### src/rtl/alu_pipe_pkg.sv
// Shared opcode enum, output width helper and flag bit positions for alu_pipe.
// Combinational definitions only, so no latency.
// No handshake at this level.
package alu_pkg;

  typedef enum logic [3:0] {
    OP_ADD  = 4'd0,
    OP_SUB  = 4'd1,
    OP_MUL  = 4'd2,
    OP_AND  = 4'd3,
    OP_OR   = 4'd4,
    OP_XOR  = 4'd5,
    OP_NOT  = 4'd6,
    OP_SHL  = 4'd7,
    OP_SHR  = 4'd8,
    OP_INC  = 4'd9,
    OP_DEC  = 4'd10,
    OP_PASS = 4'd11,
    OP_CMP  = 4'd12,
    OP_NAND = 4'd13,
    OP_NOR  = 4'd14,
    OP_XNOR = 4'd15
  } alu_op_e;

  function automatic int out_w(input int width);
    return 2 * width;
  endfunction

  localparam int FLAGS_W    = 3;
  localparam int FLAG_ZERO  = 0;
  localparam int FLAG_CARRY = 1;
  localparam int FLAG_NEG   = 2;

endpackage

### src/rtl/alu_pipe_if.sv
// Operand/result handshake bundle for alu_pipe; flags port exists only with ALU_FLAGS_EN.
// Wires only, so no latency.
// Valid/ready in both directions; master drives operands and out_ready.
interface alu_pipe_if
  import alu_pkg::*;
#(
  parameter int WIDTH = 8,
  parameter int TAG_W = 4
);
  logic               in_valid;
  logic               in_ready;
  logic [WIDTH-1:0]   a;
  logic [WIDTH-1:0]   b;
  logic [3:0]         s;
  logic [TAG_W-1:0]   in_tag;
  logic               out_valid;
  logic               out_ready;
  logic [2*WIDTH-1:0] out;
  logic [TAG_W-1:0]   out_tag;
`ifdef ALU_FLAGS_EN
  logic [FLAGS_W-1:0] flags;
`endif

  modport master (
`ifdef ALU_FLAGS_EN
    input  flags,
`endif
    output in_valid, a, b, s, in_tag, out_ready,
    input  in_ready, out_valid, out, out_tag
  );

  modport slave (
`ifdef ALU_FLAGS_EN
    output flags,
`endif
    input  in_valid, a, b, s, in_tag, out_ready,
    output in_ready, out_valid, out, out_tag
  );
endinterface

### src/rtl/alu_pipe_core.sv
// Combinational opcode -> 2*WIDTH result function; flags only with ALU_FLAGS_EN.
// Zero latency.
// No handshake; sits between the S1 and S2 registers.
module alu_core
  import alu_pkg::*;
#(
  parameter int WIDTH = 8
) (
  input  logic [WIDTH-1:0]        a,
  input  logic [WIDTH-1:0]        b,
  input  logic [3:0]              s,
`ifdef ALU_FLAGS_EN
  output logic [FLAGS_W-1:0]      flags,
`endif
  output logic [out_w(WIDTH)-1:0] res
);
  localparam int OW = out_w(WIDTH);
  localparam logic [OW-1:0] OW_V = OW'(OW);
  localparam logic [OW-1:0] ONE  = OW'(1);

  logic [OW-1:0] ax, bx;

  assign ax = {{WIDTH{1'b0}}, a};
  assign bx = {{WIDTH{1'b0}}, b};

  always_comb begin
    res = '0;
    case (alu_op_e'(s))
      OP_ADD:  res = ax + bx;
      OP_SUB:  res = ax - bx;
      OP_MUL:  res = ax * bx;
      OP_AND:  res = {{WIDTH{1'b0}}, a & b};
      OP_OR:   res = {{WIDTH{1'b0}}, a | b};
      OP_XOR:  res = {{WIDTH{1'b0}}, a ^ b};
      OP_NOT:  res = {{WIDTH{1'b0}}, ~a};
      // The whole of b is the shift amount, so oversize shifts must flush to zero.
      OP_SHL:  res = (bx >= OW_V) ? '0 : (ax << bx);
      OP_SHR:  res = (bx >= OW_V) ? '0 : (ax >> bx);
      OP_INC:  res = ax + ONE;
      OP_DEC:  res = ax - ONE;
      OP_PASS: res = ax;
      OP_CMP:  res = {{(OW-3){1'b0}}, a < b, a == b, a > b};
      OP_NAND: res = {{WIDTH{1'b0}}, ~(a & b)};
      OP_NOR:  res = {{WIDTH{1'b0}}, ~(a | b)};
      OP_XNOR: res = {{WIDTH{1'b0}}, ~(a ^ b)};
      default: res = '0;
    endcase
  end

`ifdef ALU_FLAGS_EN
  always_comb begin
    flags            = '0;
    flags[FLAG_ZERO] = (res == '0);
    flags[FLAG_NEG]  = res[WIDTH-1];
    case (alu_op_e'(s))
      OP_ADD, OP_INC: flags[FLAG_CARRY] = res[WIDTH];
      OP_SUB:         flags[FLAG_CARRY] = (a < b);
      OP_DEC:         flags[FLAG_CARRY] = (a == '0);
      default:        flags[FLAG_CARRY] = 1'b0;
    endcase
  end
`endif
endmodule

### src/rtl/alu_pipe.sv
// Two-stage pipelined ALU with tag pass-through; optional flags output under ALU_FLAGS_EN.
// Result valid two edges after the cycle an op is presented; one op per cycle.
// Holds up to two ops under backpressure; in_ready falls only when both stages are stalled.
module alu_pipe
  import alu_pkg::*;
#(
  parameter int WIDTH = 8,
  parameter int TAG_W = 4
) (
  input  logic      clk,
  input  logic      rst,
  alu_pipe_if.slave bus
);
  localparam int OW = out_w(WIDTH);

  logic             s1_valid;
  logic [WIDTH-1:0] s1_a, s1_b;
  logic [3:0]       s1_s;
  logic [TAG_W-1:0] s1_tag;
  logic [OW-1:0]    core_res;
  logic             s1_adv, s2_adv;
`ifdef ALU_FLAGS_EN
  logic [FLAGS_W-1:0] core_flags;
`endif

  assign s2_adv       = !bus.out_valid || bus.out_ready;
  assign s1_adv       = !s1_valid || s2_adv;
  assign bus.in_ready = s1_adv && !rst;

  alu_core #(.WIDTH(WIDTH)) u_core (
    .a     (s1_a),
    .b     (s1_b),
    .s     (s1_s),
`ifdef ALU_FLAGS_EN
    .flags (core_flags),
`endif
    .res   (core_res)
  );

  always_ff @(posedge clk) begin
    if (rst) begin
      s1_valid      <= 1'b0;
      bus.out_valid <= 1'b0;
      bus.out       <= '0;
      bus.out_tag   <= '0;
`ifdef ALU_FLAGS_EN
      bus.flags     <= '0;
`endif
    end else begin
      if (s1_adv) begin
        s1_valid <= bus.in_valid;
        if (bus.in_valid) begin
          s1_a   <= bus.a;
          s1_b   <= bus.b;
          s1_s   <= bus.s;
          s1_tag <= bus.in_tag;
        end
      end
      // Payload only moves with a valid op, so a stalled or idle output keeps its last value.
      if (s2_adv) begin
        bus.out_valid <= s1_valid;
        if (s1_valid) begin
          bus.out     <= core_res;
          bus.out_tag <= s1_tag;
`ifdef ALU_FLAGS_EN
          bus.flags   <= core_flags;
`endif
        end
      end
    end
  end
endmodule
### src/flat_wrapper.sv
// flat-port wrapper written by rule: the top's interface ports become plain ports
module alu_pipe_flat import alu_pkg::*;
#(
  parameter int WIDTH = 8,
  parameter int TAG_W = 4
)
  (clk, rst, bus_in_valid, bus_a, bus_b, bus_s, bus_in_tag, bus_out_ready, bus_in_ready, bus_out_valid, bus_out, bus_out_tag);
  alu_pipe_if #(.WIDTH(WIDTH), .TAG_W(TAG_W)) bus_i ();
  input  logic clk;
  input  logic rst;
  input wire logic [$bits(bus_i.in_valid)-1:0] bus_in_valid;
  input wire logic [$bits(bus_i.a)-1:0] bus_a;
  input wire logic [$bits(bus_i.b)-1:0] bus_b;
  input wire logic [$bits(bus_i.s)-1:0] bus_s;
  input wire logic [$bits(bus_i.in_tag)-1:0] bus_in_tag;
  input wire logic [$bits(bus_i.out_ready)-1:0] bus_out_ready;
  output wire logic [$bits(bus_i.in_ready)-1:0] bus_in_ready;
  output wire logic [$bits(bus_i.out_valid)-1:0] bus_out_valid;
  output wire logic [$bits(bus_i.out)-1:0] bus_out;
  output wire logic [$bits(bus_i.out_tag)-1:0] bus_out_tag;
  assign bus_i.in_valid = bus_in_valid;
  assign bus_i.a = bus_a;
  assign bus_i.b = bus_b;
  assign bus_i.s = bus_s;
  assign bus_i.in_tag = bus_in_tag;
  assign bus_i.out_ready = bus_out_ready;
  assign bus_in_ready = bus_i.in_ready;
  assign bus_out_valid = bus_i.out_valid;
  assign bus_out = bus_i.out;
  assign bus_out_tag = bus_i.out_tag;
  alu_pipe #(.WIDTH(WIDTH), .TAG_W(TAG_W)) u_core (.clk(clk), .rst(rst), .bus(bus_i));
endmodule
### config.mk
export PLATFORM = asap7
export DESIGN_NAME = alu_pipe_flat
export DESIGN_NICKNAME = d
export VERILOG_FILES = /design/src/rtl/alu_pipe_pkg.sv /design/src/rtl/alu_pipe_if.sv /design/src/rtl/alu_pipe_core.sv /design/src/rtl/alu_pipe.sv /design/src/flat_wrapper.sv
export SDC_FILE = /design/constraint.sdc
export NUM_CORES = 1
export LEC_CHECK = 0
export ABC_AREA = 1
export BUFFER_PORTS_ARGS = -buffer_cell BUFx4_ASAP7_75t_R
export CAP_MARGIN = 20
export CORE_MARGIN = 0.75
export CORE_UTILIZATION = 56
export CORNER = BC
export CTS_BUF_LIST = BUFx4_ASAP7_75t_R BUFx8_ASAP7_75t_R BUFx16f_ASAP7_75t_R
export CTS_CLUSTER_SIZE = 20
export DETAILED_ROUTE_END_ITERATION = 7
export GPL_TIMING_DRIVEN = 0
export PLACE_DENSITY = 0.79
export SYNTH_ARGS = -nofsm -noshare
export SYNTH_HDL_FRONTEND = slang
export SYNTH_SLANG_ARGS = --single-unit
### constraint.sdc
# times in ps, capacitances in fF
create_clock -name clk -period 1320 [get_ports clk]
set_clock_uncertainty 20 [all_clocks]
set_input_delay 132 -clock clk [delete_from_list [all_inputs] [get_ports clk]]
set_output_delay 132 -clock clk [all_outputs]
set_load 2 [all_outputs]
== After elaboration in Yosys (flattened, before gate mapping) ==
Index checks and enable logic that the tools add are counted.
Word-level totals
  register bits after elaboration: 46
  input port bits: 28
  output and inout port bits: 22
  word-level logic and storage cells: 54
Cells by class
  add/subtract/negate cells: 4
  multipliers: 1
  magnitude comparators: 3
  eq/ne operators: 16
  shift operators: 2
  multiplexer cells: 3
  bitwise logic cells: 8
  reductions and logical operators: 9
Operators with widths (count)
  16-bit one-hot mux with 16 select lines: 1
  4-bit == test, second input constant: 8
  16-bit two-way mux: 2
  8-bit NOT: 4
  4-bit by 3-bit == test with 1-bit output, second input constant: 4
  8-bit by 8-bit multiplier with 16-bit output: 1
  8-bit by 8-bit left shift with 16-bit output: 1
  8-bit by 8-bit >> shifter with 16-bit output: 1
  8-bit by 1-bit adder with 9-bit output, second input constant: 1
  8-bit by 8-bit adder with 9-bit output: 1
  8-bit by 1-bit subtractor with 9-bit output, second input constant: 1
  8-bit by 8-bit subtractor with 9-bit output: 1
  8-bit bitwise AND: 1
  4-bit by 2-bit == test with 1-bit output, second input constant: 2
  8-bit == test: 1
  8-bit by 5-bit greater-or-equal comparator with 1-bit output, second input constant: 1
  8-bit > comparator: 1
  8-bit less-than comparator: 1
  8-bit bitwise OR: 1
  8-bit XOR: 1
  4-bit by 1-bit == test with 1-bit output, second input constant: 1
  4-bit logical NOT: 1
  1-bit logical NOT: 3
  3-bit AND reduction: 1
  other kinds (4): 5

== Logic depth before layout (Yosys ltp) ==
Gate-level depths: netlist (run 1).
  depth after elaboration: 4
  mapped depth: 22
  gate-level depth less buffers: 21

== By module ==
A second synthesis (run 1) with hierarchy kept.
Unflattened totals
  cell total of the unflattened synthesis: 954
  area, all modules: 100.442 um2
Modules (own cells, without submodules)
  alu_core: times used 1, cells an instance 706, area each 68.132 um2, seq. area each 0.000 um2
  alu_pipe: times used 1, cells an instance 248, area each 32.309 um2, seq. area each 13.414 um2

== Worst setup path before layout (run 1) ==
No wires, ideal clock.
  kind: reg-to-reg
  start: reg u_core.s1_b[2]
  end: reg, netlist name u_core.bus.out[15]
  arrival: 454.9 ps
  required time: 1284.7 ps
  slack: 829.8 ps
  stages on the path, launching flop included: 21
  path buffers: 3
  cells stage by stage: DFFHQNx1 -> BUFx8 -> BUFx2 -> BUFx2 -> NOR2x1 -> FAx1 -> INVx1 -> FAx1 -> INVx1 -> FAx1 -> INVx1 -> FAx1 -> OR2x2 -> AND2x2 -> AOI22x1 -> NAND2x1 -> AO21x1 -> OR4x1 -> NAND2x1 -> OAI21x1 -> AOI21x1
On the way
  word-level cells in the longest chain between the ends: 3
  elaborated cells between the ends (all ways): 8
  those cells by class: 1 x add/sub; 1 x mul; 1 x order compare; 2 x shift; 3 x mux
RTL lines
  start, declared: line alu_pipe.sv:17  | logic [WIDTH-1:0] s1_a, s1_b;
  start signal, assigned: line alu_pipe.sv:54  | s1_b <= bus.b;
  branches (longest 2 deep; another with 8-bit by 8-bit multiplier with 16-bit output)
  16-bit one-hot mux with 16 select lines (*): line alu_pipe_core.sv:28  | case (alu_op_e'(s))
Every way passes the cells marked *.
A chain may end at the register's enable or synchronous reset.

== Worst setup path after layout (run 1) ==
  start: reg u_core.s1_b[3]
  end: reg, netlist name u_core.bus.out[15]
On the way
  word-level cells in the longest chain between the ends: 3
  elaborated cells between the ends (all ways): 8
  those cells by class: 1 x add/sub; 1 x mul; 1 x order compare; 2 x shift; 3 x mux
RTL lines (line)
  branches (longest 2 deep; another with 8-bit by 8-bit multiplier with 16-bit output)
  16-bit one-hot mux with 16 select lines (*): alu_pipe_core.sv:28
Marked as above.

==> out/metrics.cfg, run 1 <==
[run_status]
outcome=complete, no violations

[yosys]
syn-num-nets=975
post_synthesis_mean_instance_area_sq_um=0.105
netlist_instances=910
synth.yosys.seq_area_share_pct=14.0
post_synth_num_cell_types=42
yosys_warnings=1
synth_flop_cell=DFFHQNx1_ASAP7_75t_R
netlist.top_cell.by_area=DFFHQNx1_ASAP7_75t_R
syn_area_sq_um=95.9
ys_ff_latch=46
synth-async-reset-ratio_pct=0
netlist.area_leader.share_pct=14.0
ys_top_cells_by_area=DFFHQNx1_ASAP7_75t_R (14%), NOR2x1_ASAP7_75t_R (13%), AO21x1_ASAP7_75t_R (9.4%)

[cells_and_area]
nNetsFinal=1030
drive_above_1_share_pct=26.2
antenna-diode-count=0
fin_area_sq_um=105
final_cell_count_no_fill=1062
flow.area_growth_from_synthesis_pct=9.08

[placement]
place_area_sq_um=104
post-dp-hpwl_mm=1.92
place_inst=1054
placement.io_buffers=48
gp_routability_congestion=0.704

[drt]
avgViaCountPerCell=7.39
drt_wl_total_mm=2.36
drt-pass1-iter-count=4
drc=0
drt_iter0_drc=156
route.antenna.remaining_nets=0
avgRoutedWirePerCell_um=2.22
via_count=7847

[die]
coreArea_sq_um=169
chipWidth_um=14.6
floorplan.io_pins=50
die-area_sq_um=213
initial_utilization_pct=56.6
placement_rows=48
die_height_um=14.6

[clock_network]
cts_hold_buffers=0
cts_num_sinks=46
cts.path.max_buffers=2
path_clk_slew_ps=22
h_tree_depth=2
clkLatencyLatePin_ps=47
clock_tree.root_cell=BUFx4_ASAP7_75t_R
postCtsSetupRepairBufs=0
cts-buffers-inserted=5
count_of_cells_resized_by_post_cts_repair=0
cts_tree=built

[global_route]
grtUsagem3_pct=27.3
gr-max-usage-layer=M2
pin_count_of_the_biggest_net_entering_global_routing=15
grtUsagem2_pct=32.7
first_pass_grt_wire_length_mm=3.57
grt.total_usage_pct=13.7
grt_pass1_vias=6773
globalRoutem4Util_pct=4.77
overflow=0

[worst_setup_path]
crit_path_max_fanout=10
critical_path_required_ps=1339
critical_path.endpoint_type=flip-flop
critical_path_arrival_ps=558
start_kind=flip-flop
worstSetupPathType=flip-flop to flip-flop
reg2reg_slack_ps=781

[sta]
final_period_minus_worst_setup_slack_ps=539
timing.fmax_mhz=1850
max-slew-margin-rel_pct=78.6
finalSetupTns_ps=0
number_of_setup_violations_in_the_final_report=0
finalCritPeriodShare_pct=40.8
final-hold-violation-count=0
grt_setup_unrepaired=no
tightest_slew_ps=68.6
slew_violations=0

[power]
p_switching_uw=195
vdd_drop_max_uv=1030
sequentialPowerShare_pct=16.5
reported_leakage_power_nw=69.4
internal_power_uw=199
power_density_nw_per_um2=3770
switch_share_pct=49.4
power_frac_comb_pct=73.9
p_clk_share_pct=9.7

[min_path]
holdCritPathClass=flip-flop to flip-flop

[flow_run]
drv.max_cap_violation_count=0

-- cell type report --
type	count	area [sq um]
plain buffers	50	4.62
clock buffers	7	0.933
clock inverters	1	0.0729
fillers	987	64.8
inverters	149	6.65
multi-input cells	665	71.2
flip-flops and latches	46	13.4
well taps	96	2.80
repair buffers	48	4.90
-- power by group through the flow --
stage	logic (mW)	registers (mW)	clock network (mW)
floorplan	0.258	0.0663	0
finish	0.291	0.0650	0.0381
global placement	0.287	0.0669	0
detailed placement	0.289	0.0669	0
global route	0.303	0.0653	0.0397
CTS	0.289	0.0650	0.0381
-- kinds of logic (layout without fill, tap and decap cells) --
logic type / count (synthesis) / count (layout) / synth area share (%)
compound gates: 241 / 241 / 27.0
flops: 46 / 46 / 14.0
fa+ha+maj: 42 / 42 / 8.56
simple gates: 345 / 345 / 32.5
buf+inv: 199 / 255 / 11.8
xor+xnor: 37 / 37 / 6.19
-- placed cells by master (no fill, tap or decap), drive strengths merged, types with 6 or more instances in the layout --
cell type    n
AO21       103
OAI21       29
AND2        52
INV        150
XOR2        33
DFFHQN      46
AND3        39
OA21        32
NAND2       77
AOI221       6
AO32         9
OR4         10
FA          37
BUF        105
NOR2       149
AOI21       41
-- synthesized netlist by cell type, types with 2 or more instances --
cell / count
XNOR2x2_ASAP7_75t_R: 4
OR4x1_ASAP7_75t_R: 8
NOR2x2_ASAP7_75t_R: 2
AOI21x1_ASAP7_75t_R: 41
BUFx4f_ASAP7_75t_R: 2
OA211x2_ASAP7_75t_R: 2
INVx1_ASAP7_75t_R: 143
AND4x1_ASAP7_75t_R: 3
AO32x1_ASAP7_75t_R: 9
DFFHQNx1_ASAP7_75t_R: 46
OR5x1_ASAP7_75t_R: 2
BUFx2_ASAP7_75t_R: 31
AO21x1_ASAP7_75t_R: 103
NAND2x1_ASAP7_75t_R: 74
AOI221x1_ASAP7_75t_R: 6
NAND3x1_ASAP7_75t_R: 3
OAI21x1_ASAP7_75t_R: 29
BUFx6f_ASAP7_75t_R: 8
OR4x2_ASAP7_75t_R: 2
AOI22x1_ASAP7_75t_R: 4
BUFx8_ASAP7_75t_R: 2
XOR2x2_ASAP7_75t_R: 33
INVx2_ASAP7_75t_R: 5
AOI211x1_ASAP7_75t_R: 5
OR2x2_ASAP7_75t_R: 5
AND2x2_ASAP7_75t_R: 51
AO221x1_ASAP7_75t_R: 4
NAND2x2_ASAP7_75t_R: 3
FAx1_ASAP7_75t_R: 37
BUFx3_ASAP7_75t_R: 7
OA21x2_ASAP7_75t_R: 32
MAJx2_ASAP7_75t_R: 5
AND5x1_ASAP7_75t_R: 3
NOR2x1_ASAP7_75t_R: 147
OAI22x1_ASAP7_75t_R: 4
AND3x1_ASAP7_75t_R: 39
-- per-layer routing --
metal / vias to the layer above / wire, um
M1: 2952 / -
M2: 4131 / 806
M3: 685 / 1120
M4: 72 / 389
M5: 7 / 34
M6: 0 / 7
M7: - / 0
-- registers in the layout (all words and copies together), names as in the netlist --
name / flops
u_core.bus.out_valid: 1
u_core.bus.out: 16
u_core.s1_tag: 4
u_core.s1_a: 8
u_core.s1_b: 8
u_core.s1_s: 4
u_core.bus.out_tag: 4
u_core.s1_valid: 1
-- worst max-delay path, cell delays in order, from the launching register on --
cell                  delay, ps
DFFHQNx1_ASAP7_75t_R         56
BUFx2_ASAP7_75t_R            33
BUFx2_ASAP7_75t_R            37
NOR2x1_ASAP7_75t_R           21
FAx1_ASAP7_75t_R             19
INVx1_ASAP7_75t_R            15
FAx1_ASAP7_75t_R             31
INVx1_ASAP7_75t_R            13
XOR2x2_ASAP7_75t_R           28
FAx1_ASAP7_75t_R             55
MAJx2_ASAP7_75t_R            32
INVx1_ASAP7_75t_R            11
FAx1_ASAP7_75t_R             14
INVx1_ASAP7_75t_R            14
NAND3x1_ASAP7_75t_R          12
AOI22x1_ASAP7_75t_R          16
NAND2x1_ASAP7_75t_R          10
AO21x1_ASAP7_75t_R           27
OR4x1_ASAP7_75t_R            31
NAND2x1_ASAP7_75t_R          12
OAI21x1_ASAP7_75t_R           9
AOI21x1_ASAP7_75t_R          10
-- worst paths after layout --
check	from	to	cells past startpoint
worst min-delay path	u_core.bus.out_tag[0]	u_core.bus.out_tag[0]	1
worst min register to register	u_core.bus.out_tag[0]	u_core.bus.out_tag[0]	1
worst max register to register	u_core.s1_b[3]	u_core.bus.out[15]	21
worst max-delay path	u_core.s1_b[3]	u_core.bus.out[15]	21
-- stage by stage --
stage	worst slack (ps)	hold WS (ps)	power [mW]	utilization, %
3_3_place_gp	784	15.9	0.354	61.1
6_report	781	16.4	0.394	61.7
5_1_grt	762	17.9	0.408	61.7
3_5_place_dp	783	16.1	0.356	61.1
4_1_cts	784	16.6	0.392	61.7
2_1_floorplan	830	15.1	0.324	-
Note: power is estimated with default switching activity, not from simulation.
==> run 2: changes to the inputs <==
==> constraint.sdc (replaced) <==
# times in ps, capacitances in fF
create_clock -name clk -period 500 [get_ports clk]
set_clock_uncertainty 20 [all_clocks]
set_input_delay 50 -clock clk [delete_from_list [all_inputs] [get_ports clk]]
set_output_delay 50 -clock clk [all_outputs]
set_load 2 [all_outputs]
==> run 2 against run 1 <==
Sequential power grew to 2.6 times the previous value. Global-route usage increased by 0.057 points. Routed wire length up 0.81%. Power grew to 2.8 times the previous value. Flip-flop and latch count stayed put. Count of clock-buffer cells in the layout unchanged. Hold slack lost 15 ps. First-iteration DRC count increased by 17%. Critical endpoint is now u_core.bus.out[13]. Largest cell class unchanged. Highest routed layer unchanged.
==> out/metrics.cfg, run 2 (synthesized netlist as in run 1, its figures left out) <==
[run_status]
outcome=complete, no violations

[die]
chipWidth_um=14.6
die-area_sq_um=213
placement_rows=48
die_height_um=14.6
coreArea_sq_um=169
floorplan.io_pins=50
initial_utilization_pct=56.6

[clock_network]
cts_tree=built
cts-buffers-inserted=5
cts.path.max_buffers=2
clock_tree.root_cell=BUFx4_ASAP7_75t_R
clkLatencyLatePin_ps=47
cts_num_sinks=46
path_clk_slew_ps=23
h_tree_depth=2

[worst_setup_path]
regToRegStartpoint=u_core.s1_a[3]
start_kind=flip-flop
reg2reg_slack_ps=19
critical_path_arrival_ps=500
destination_of_the_critical_timing_path=u_core.bus.out[13]
worstSetupPathType=flip-flop to flip-flop
critical_path_required_ps=519
critical_path.endpoint_type=flip-flop
critical_register_to_register_path_endpoint=u_core.bus.out[13]
crit_path_max_fanout=10
r2r_cells=21
cp-startpoint=u_core.s1_a[3]

[cells_and_area]
final_cell_mix=NOR2x1_ASAP7_75t_R (145), INVx1_ASAP7_75t_R (138), AO21x1_ASAP7_75t_R (102)
final_common_cell=NOR2x1_ASAP7_75t_R
flow.area_growth_from_synthesis_pct=12.9
largest-register=u_core.bus.out
fin_area_sq_um=108
nNetsFinal=1066
drive_above_1_share_pct=30.0
antenna-diode-count=0
max_ffs_per_register=16
largest_registers=u_core.bus.out (16), u_core.s1_a (8), u_core.s1_b (8)
final_cell_count_no_fill=1098

[sta]
timing.fmax_mhz=2080
finalCritPeriodShare_pct=96.2
tightest_slew_ps=67.9
slew_violations=0
number_of_setup_violations_in_the_final_report=0
max-slew-margin-rel_pct=78.8
final_period_minus_worst_setup_slack_ps=481
final-hold-violation-count=0

[drt]
via_count=7988
route.antenna.remaining_nets=0
drt-pass1-iter-count=4
avgRoutedWirePerCell_um=2.17
drt_iter0_drc=183
drt_wl_total_mm=2.38
drc=0
avgViaCountPerCell=7.28

[power]
totalPowerFinal_mw=1.09
vdd_drop_max_uv=2670
power_density_nw_per_um2=10100
reported_leakage_power_nw=72.6

[global_route]
grt_pass1_vias=6823
grt.total_usage_pct=13.7
first_pass_grt_wire_length_mm=3.59
overflow=0
pin_count_of_the_biggest_net_entering_global_routing=20

[min_path]
holdCritPathClass=input pin to flip-flop

[placement]
place_area_sq_um=104
post-dp-hpwl_mm=1.92
placement.io_buffers=48
gp_routability_congestion=0.704
place_inst=1054

[flow_run]
drv.max_cap_violation_count=0

[run 2: per-stage QoR]
step / setup slack (ps) / hold WS, ps / utilization (%) / TNS (ps)
after floorplan: 9.84 / 15.1 / - / 0
after global placement: -36.1 / 15.9 / 61.1 / -116
after detailed placement: -36.7 / 16.1 / 61.1 / -119
after CTS: 0.502 / 0.0137 / 62.6 / 0
after global routing: -2.14 / 0.157 / 63.9 / -2.14
final: 18.9 / 1.55 / 63.9 / 0
[run 2: layout make-up]
class | instances | area (sq um)
flip-flops and latches | 46 | 13.4
clock inverters | 1 | 0.0729
well taps | 96 | 2.80
clock buffers | 7 | 0.933
fillers | 980 | 61.1
inverters | 149 | 6.72
multi-input cells | 665 | 71.4
plain buffers | 47 | 4.86
repair buffers | 87 | 8.02
[run 2: per-layer routing]
metal / GRT usage (%) / wire length (um)
M5: 1.67 / 36
M7: 0 / 0
M3: 27.6 / 1140
M6: 0 / 6
M4: 4.58 / 388
M2: 32.8 / 810
[run 2: worst min path at each step]
stage               slack, ps             startpoint  depth (start not counted)                    end
floorplan                  15  u_core.bus.out_tag[0]                          1  u_core.bus.out_tag[0]
global placement           16  u_core.bus.out_tag[0]                          1  u_core.bus.out_tag[0]
detailed placement         16  u_core.bus.out_tag[3]                          1  u_core.bus.out_tag[3]
CTS                      0.01               bus_a[4]                          2         u_core.s1_a[4]
global route              0.2               bus_b[6]                          2         u_core.s1_b[6]
finish                      2               bus_b[6]                          2         u_core.s1_b[6]
[run 2: where the power goes]
| part | switching (mW) | internal (mW) | total [mW] |
|---|---|---|---|
| Combinational | 0.460 | 0.362 | 0.822 |
| Sequential | 0.0118 | 0.160 | 0.172 |
| Clock | 0.0527 | 0.0479 | 0.101 |
[run 2: repair_timing]
action                                  CTS  global route
endpoints found under the setup margin    7             4
setup buffers                             9             6
pin swaps                                 5            13
resized for setup                         8            25
hold buffers                              9            15
hold endpoints to repair                  9            15
[run 2: critical path: stages (launching register included)]
cell and delay, ps:
DFFHQNx1_ASAP7_75t_R 38, BUFx2_ASAP7_75t_R 23, BUFx3_ASAP7_75t_R 28, NOR2x1_ASAP7_75t_R 18
FAx1_ASAP7_75t_R 45, XOR2x2_ASAP7_75t_R 34, FAx1_ASAP7_75t_R 32, INVx1_ASAP7_75t_R 12
FAx1_ASAP7_75t_R 23, MAJx2_ASAP7_75t_R 28, INVx1_ASAP7_75t_R 11, FAx1_ASAP7_75t_R 17
INVx1_ASAP7_75t_R 13, NAND3x1_ASAP7_75t_R 17, AOI22x1_ASAP7_75t_R 12, NAND2x1_ASAP7_75t_R 12
AO21x2_ASAP7_75t_R 21, NOR2x1_ASAP7_75t_R 8, OA21x2_ASAP7_75t_R 21, AOI21x1_ASAP7_75t_R 11
OAI21x1_ASAP7_75t_R 12, AOI21x1_ASAP7_75t_R 9
==> run 3: changes to the inputs <==
--- a/config.mk
+++ b/config.mk
@@ -9,13 +9,13 @@
 export BUFFER_PORTS_ARGS = -buffer_cell BUFx4_ASAP7_75t_R
 export CAP_MARGIN = 20
 export CORE_MARGIN = 0.75
-export CORE_UTILIZATION = 56
+export CORE_UTILIZATION = 50
 export CORNER = BC
 export CTS_BUF_LIST = BUFx4_ASAP7_75t_R BUFx8_ASAP7_75t_R BUFx16f_ASAP7_75t_R
 export CTS_CLUSTER_SIZE = 20
 export DETAILED_ROUTE_END_ITERATION = 7
 export GPL_TIMING_DRIVEN = 0
-export PLACE_DENSITY = 0.79
+export PLACE_DENSITY = 0.72
 export SYNTH_ARGS = -nofsm -noshare
 export SYNTH_HDL_FRONTEND = slang
 export SYNTH_SLANG_ARGS = --single-unit
==> run 3 against run 2 <==
First-iteration DRC count decreased by 7.1%. Routed wire length increased by 2.0%. Register-to-register slack got worse by 2 ps. Setup slack got worse by 1.5 ps. Fmax decreased by 0.32%. Clock power about the same. Count of clock-buffer cells in the layout unchanged. Core utilization decreased by 7.4 points. Hold slack got worse by 0.84 ps. Flip-flop and latch count unchanged. Critical path type unchanged. Critical endpoint is now u_core.bus.out[14].
==> out/metrics.cfg, run 3 (synthesized netlist as in run 1, its figures left out) <==
[drt]
avgRoutedWirePerCell_um=2.22
avgViaCountPerCell=7.29
drt_wl_total_mm=2.43
drt_iter0_drc=170
drt-pass1-iter-count=4
drc=0
route.antenna.remaining_nets=0
via_count=7976

[global_route]
overflow=0
gr-max-usage-layer=M2
pin_count_of_the_biggest_net_entering_global_routing=20
grtUsagem3_pct=24.9
globalRoutem4Util_pct=4.38
grtUsagem2_pct=30.7
grt.total_usage_pct=12.7
grt_pass1_vias=7021
first_pass_grt_wire_length_mm=3.66

[power]
reported_leakage_power_nw=72.1
sequentialPowerShare_pct=15.6
switch_share_pct=47.6
power_density_nw_per_um2=10300
internal_power_uw=578
p_switching_uw=525
power_frac_comb_pct=75.5
vdd_drop_max_uv=2970
p_clk_share_pct=9.0

[die]
floorplan.io_pins=50
die_height_um=15.3
coreArea_sq_um=190
placement_rows=51
die-area_sq_um=236
initial_utilization_pct=50.4
chipWidth_um=15.3

[cells_and_area]
largest-register=u_core.bus.out
final_cell_mix=NOR2x1_ASAP7_75t_R (146), INVx1_ASAP7_75t_R (140), AO21x1_ASAP7_75t_R (102)
fin_area_sq_um=108
drive_above_1_share_pct=29.0
final.fill_count=1108
max_ffs_per_register=16
final_cell_count_no_fill=1094
largest_registers=u_core.bus.out (16), u_core.s1_a (8), u_core.s1_b (8)
nNetsFinal=1056
flow.area_growth_from_synthesis_pct=12.2
final_common_cell=NOR2x1_ASAP7_75t_R
antenna-diode-count=0

[placement]
place_area_sq_um=104
post-dp-hpwl_mm=1.97
placement.io_buffers=48
place_inst=1060
gp_routability_congestion=0.697

[flow_run]
drv.max_cap_violation_count=0

[worst_setup_path]
crit_path_max_fanout=7
critical_path.endpoint_type=flip-flop
worstSetupPathType=flip-flop to flip-flop
critical_path_required_ps=519
start_kind=flip-flop
critical_path_arrival_ps=501

[clock_network]
h_tree_depth=2
clock_tree.root_cell=BUFx4_ASAP7_75t_R
cts.path.max_buffers=2
cts_tree=built
path_clk_slew_ps=25
cts_num_sinks=46
cts-buffers-inserted=5
clkLatencyLatePin_ps=46

[run_status]
outcome=complete, no violations

[sta]
tightest_slew_ps=68.1
finalCritPeriodShare_pct=96.5
final-hold-violation-count=0
max-slew-margin-rel_pct=78.7
timing.fmax_mhz=2070
number_of_setup_violations_in_the_final_report=0
slew_violations=0
final_period_minus_worst_setup_slack_ps=483

[min_path]
holdCritPathClass=input pin to flip-flop

## run 3: changes by cell type in the layout (fill, tap and decap cells not counted)
cell	previous run	this run
BUFx2_ASAP7_75t_R	41	31
DFFHQNx1_ASAP7_75t_R	44	43
DFFHQNx2_ASAP7_75t_R	2	3
INVx1_ASAP7_75t_R	138	140
INVx2_ASAP7_75t_R	10	8
NAND2x1_ASAP7_75t_R	72	73
NAND2x2_ASAP7_75t_R	5	4
NOR2x1_ASAP7_75t_R	145	146
NOR2x2_ASAP7_75t_R	4	3
## run 3: repair_timing
item / CTS / global route
setup buffers: 10 / 7
pin swaps: 5 / 11
setup endpoints to repair: 7 / 4
hold buffers: 3 / 9
endpoints found under the hold margin: 3 / 9
resized for setup: 11 / 16
## run 3: layer usage
metal / part of all wire (%) / wire length (um) / up-vias
M7: 0 / 0 / -
M6: 0.041 / 1 / 0
M5: 1.9 / 46 / 4
M4: 15 / 354 / 67
M3: 46 / 1130 / 635
M2: 37 / 893 / 4266
M1: - / - / 3004
## run 3: final cells by class
type	instances	area, sq um	area share, %
clock inverters	1	0.0729	0.0678
plain buffers	47	4.83	4.49
repair buffers	77	7.32	6.80
clock buffers	7	0.933	0.867
well taps	102	2.97	2.76
multi-input cells	665	71.3	66.3
inverters	149	6.69	6.22
flip-flops and latches	46	13.5	12.5
## run 3: worst paths after layout
check                                      startpoint                     to  slack [ps]  depth (start not counted)
worst max-delay path                   u_core.s1_a[3]     u_core.bus.out[14]          17                         22
worst min-delay path                         bus_b[5]         u_core.s1_b[5]         0.7                          2
worst max register to register         u_core.s1_a[3]     u_core.bus.out[14]          17                         22
worst min register to register  u_core.bus.out_tag[0]  u_core.bus.out_tag[0]          16                          1
## run 3: metrics by stage
stage | utilization (%) | power (mW) | setup TNS [ps] | setup slack [ps] | hold WS, ps
floorplan | - | 0.856 | 0 | 9.84 | 15.1
global placement | 54.5 | 0.937 | -141 | -39.5 | 16.0
detailed placement | 54.5 | 0.941 | -154 | -42.1 | 16.3
CTS | 55.7 | 1.07 | 0 | 0.430 | 0.0646
global route | 56.5 | 1.14 | -0.799 | -0.799 | 0.0388
finish | 56.5 | 1.10 | 0 | 17.3 | 0.711
## run 3: critical path: stages, from the launching register on
cell and delay [ps]:
DFFHQNx1_ASAP7_75t_R 38, BUFx2_ASAP7_75t_R 24, INVx2_ASAP7_75t_R 18, NAND2x1_ASAP7_75t_R 26, INVx2_ASAP7_75t_R 18, FAx1_ASAP7_75t_R 19, INVx1_ASAP7_75t_R 14, FAx1_ASAP7_75t_R 31
INVx1_ASAP7_75t_R 13, FAx1_ASAP7_75t_R 29, INVx1_ASAP7_75t_R 13, FAx1_ASAP7_75t_R 46, NAND2x1_ASAP7_75t_R 22, OAI21x1_ASAP7_75t_R 10, AO21x1_ASAP7_75t_R 18, NAND2x1_ASAP7_75t_R 16
NAND3x1_ASAP7_75t_R 11, AND2x2_ASAP7_75t_R 20, OAI21x1_ASAP7_75t_R 14, AOI21x1_ASAP7_75t_R 14, AOI21x1_ASAP7_75t_R 12, OAI21x1_ASAP7_75t_R 12, AOI21x1_ASAP7_75t_R 9
## run 3: power groups by stage
| stage | registers [mW] | clock network [mW] | logic, mW |
|---|---|---|---|
| 4_1_cts | 0.171 | 0.100 | 0.799 |
| 3_5_place_dp | 0.177 | 0 | 0.764 |
| 6_report | 0.172 | 0.0989 | 0.832 |
| 3_3_place_gp | 0.177 | 0 | 0.760 |
| 2_1_floorplan | 0.175 | 0 | 0.681 |
| 5_1_grt | 0.173 | 0.104 | 0.864 |
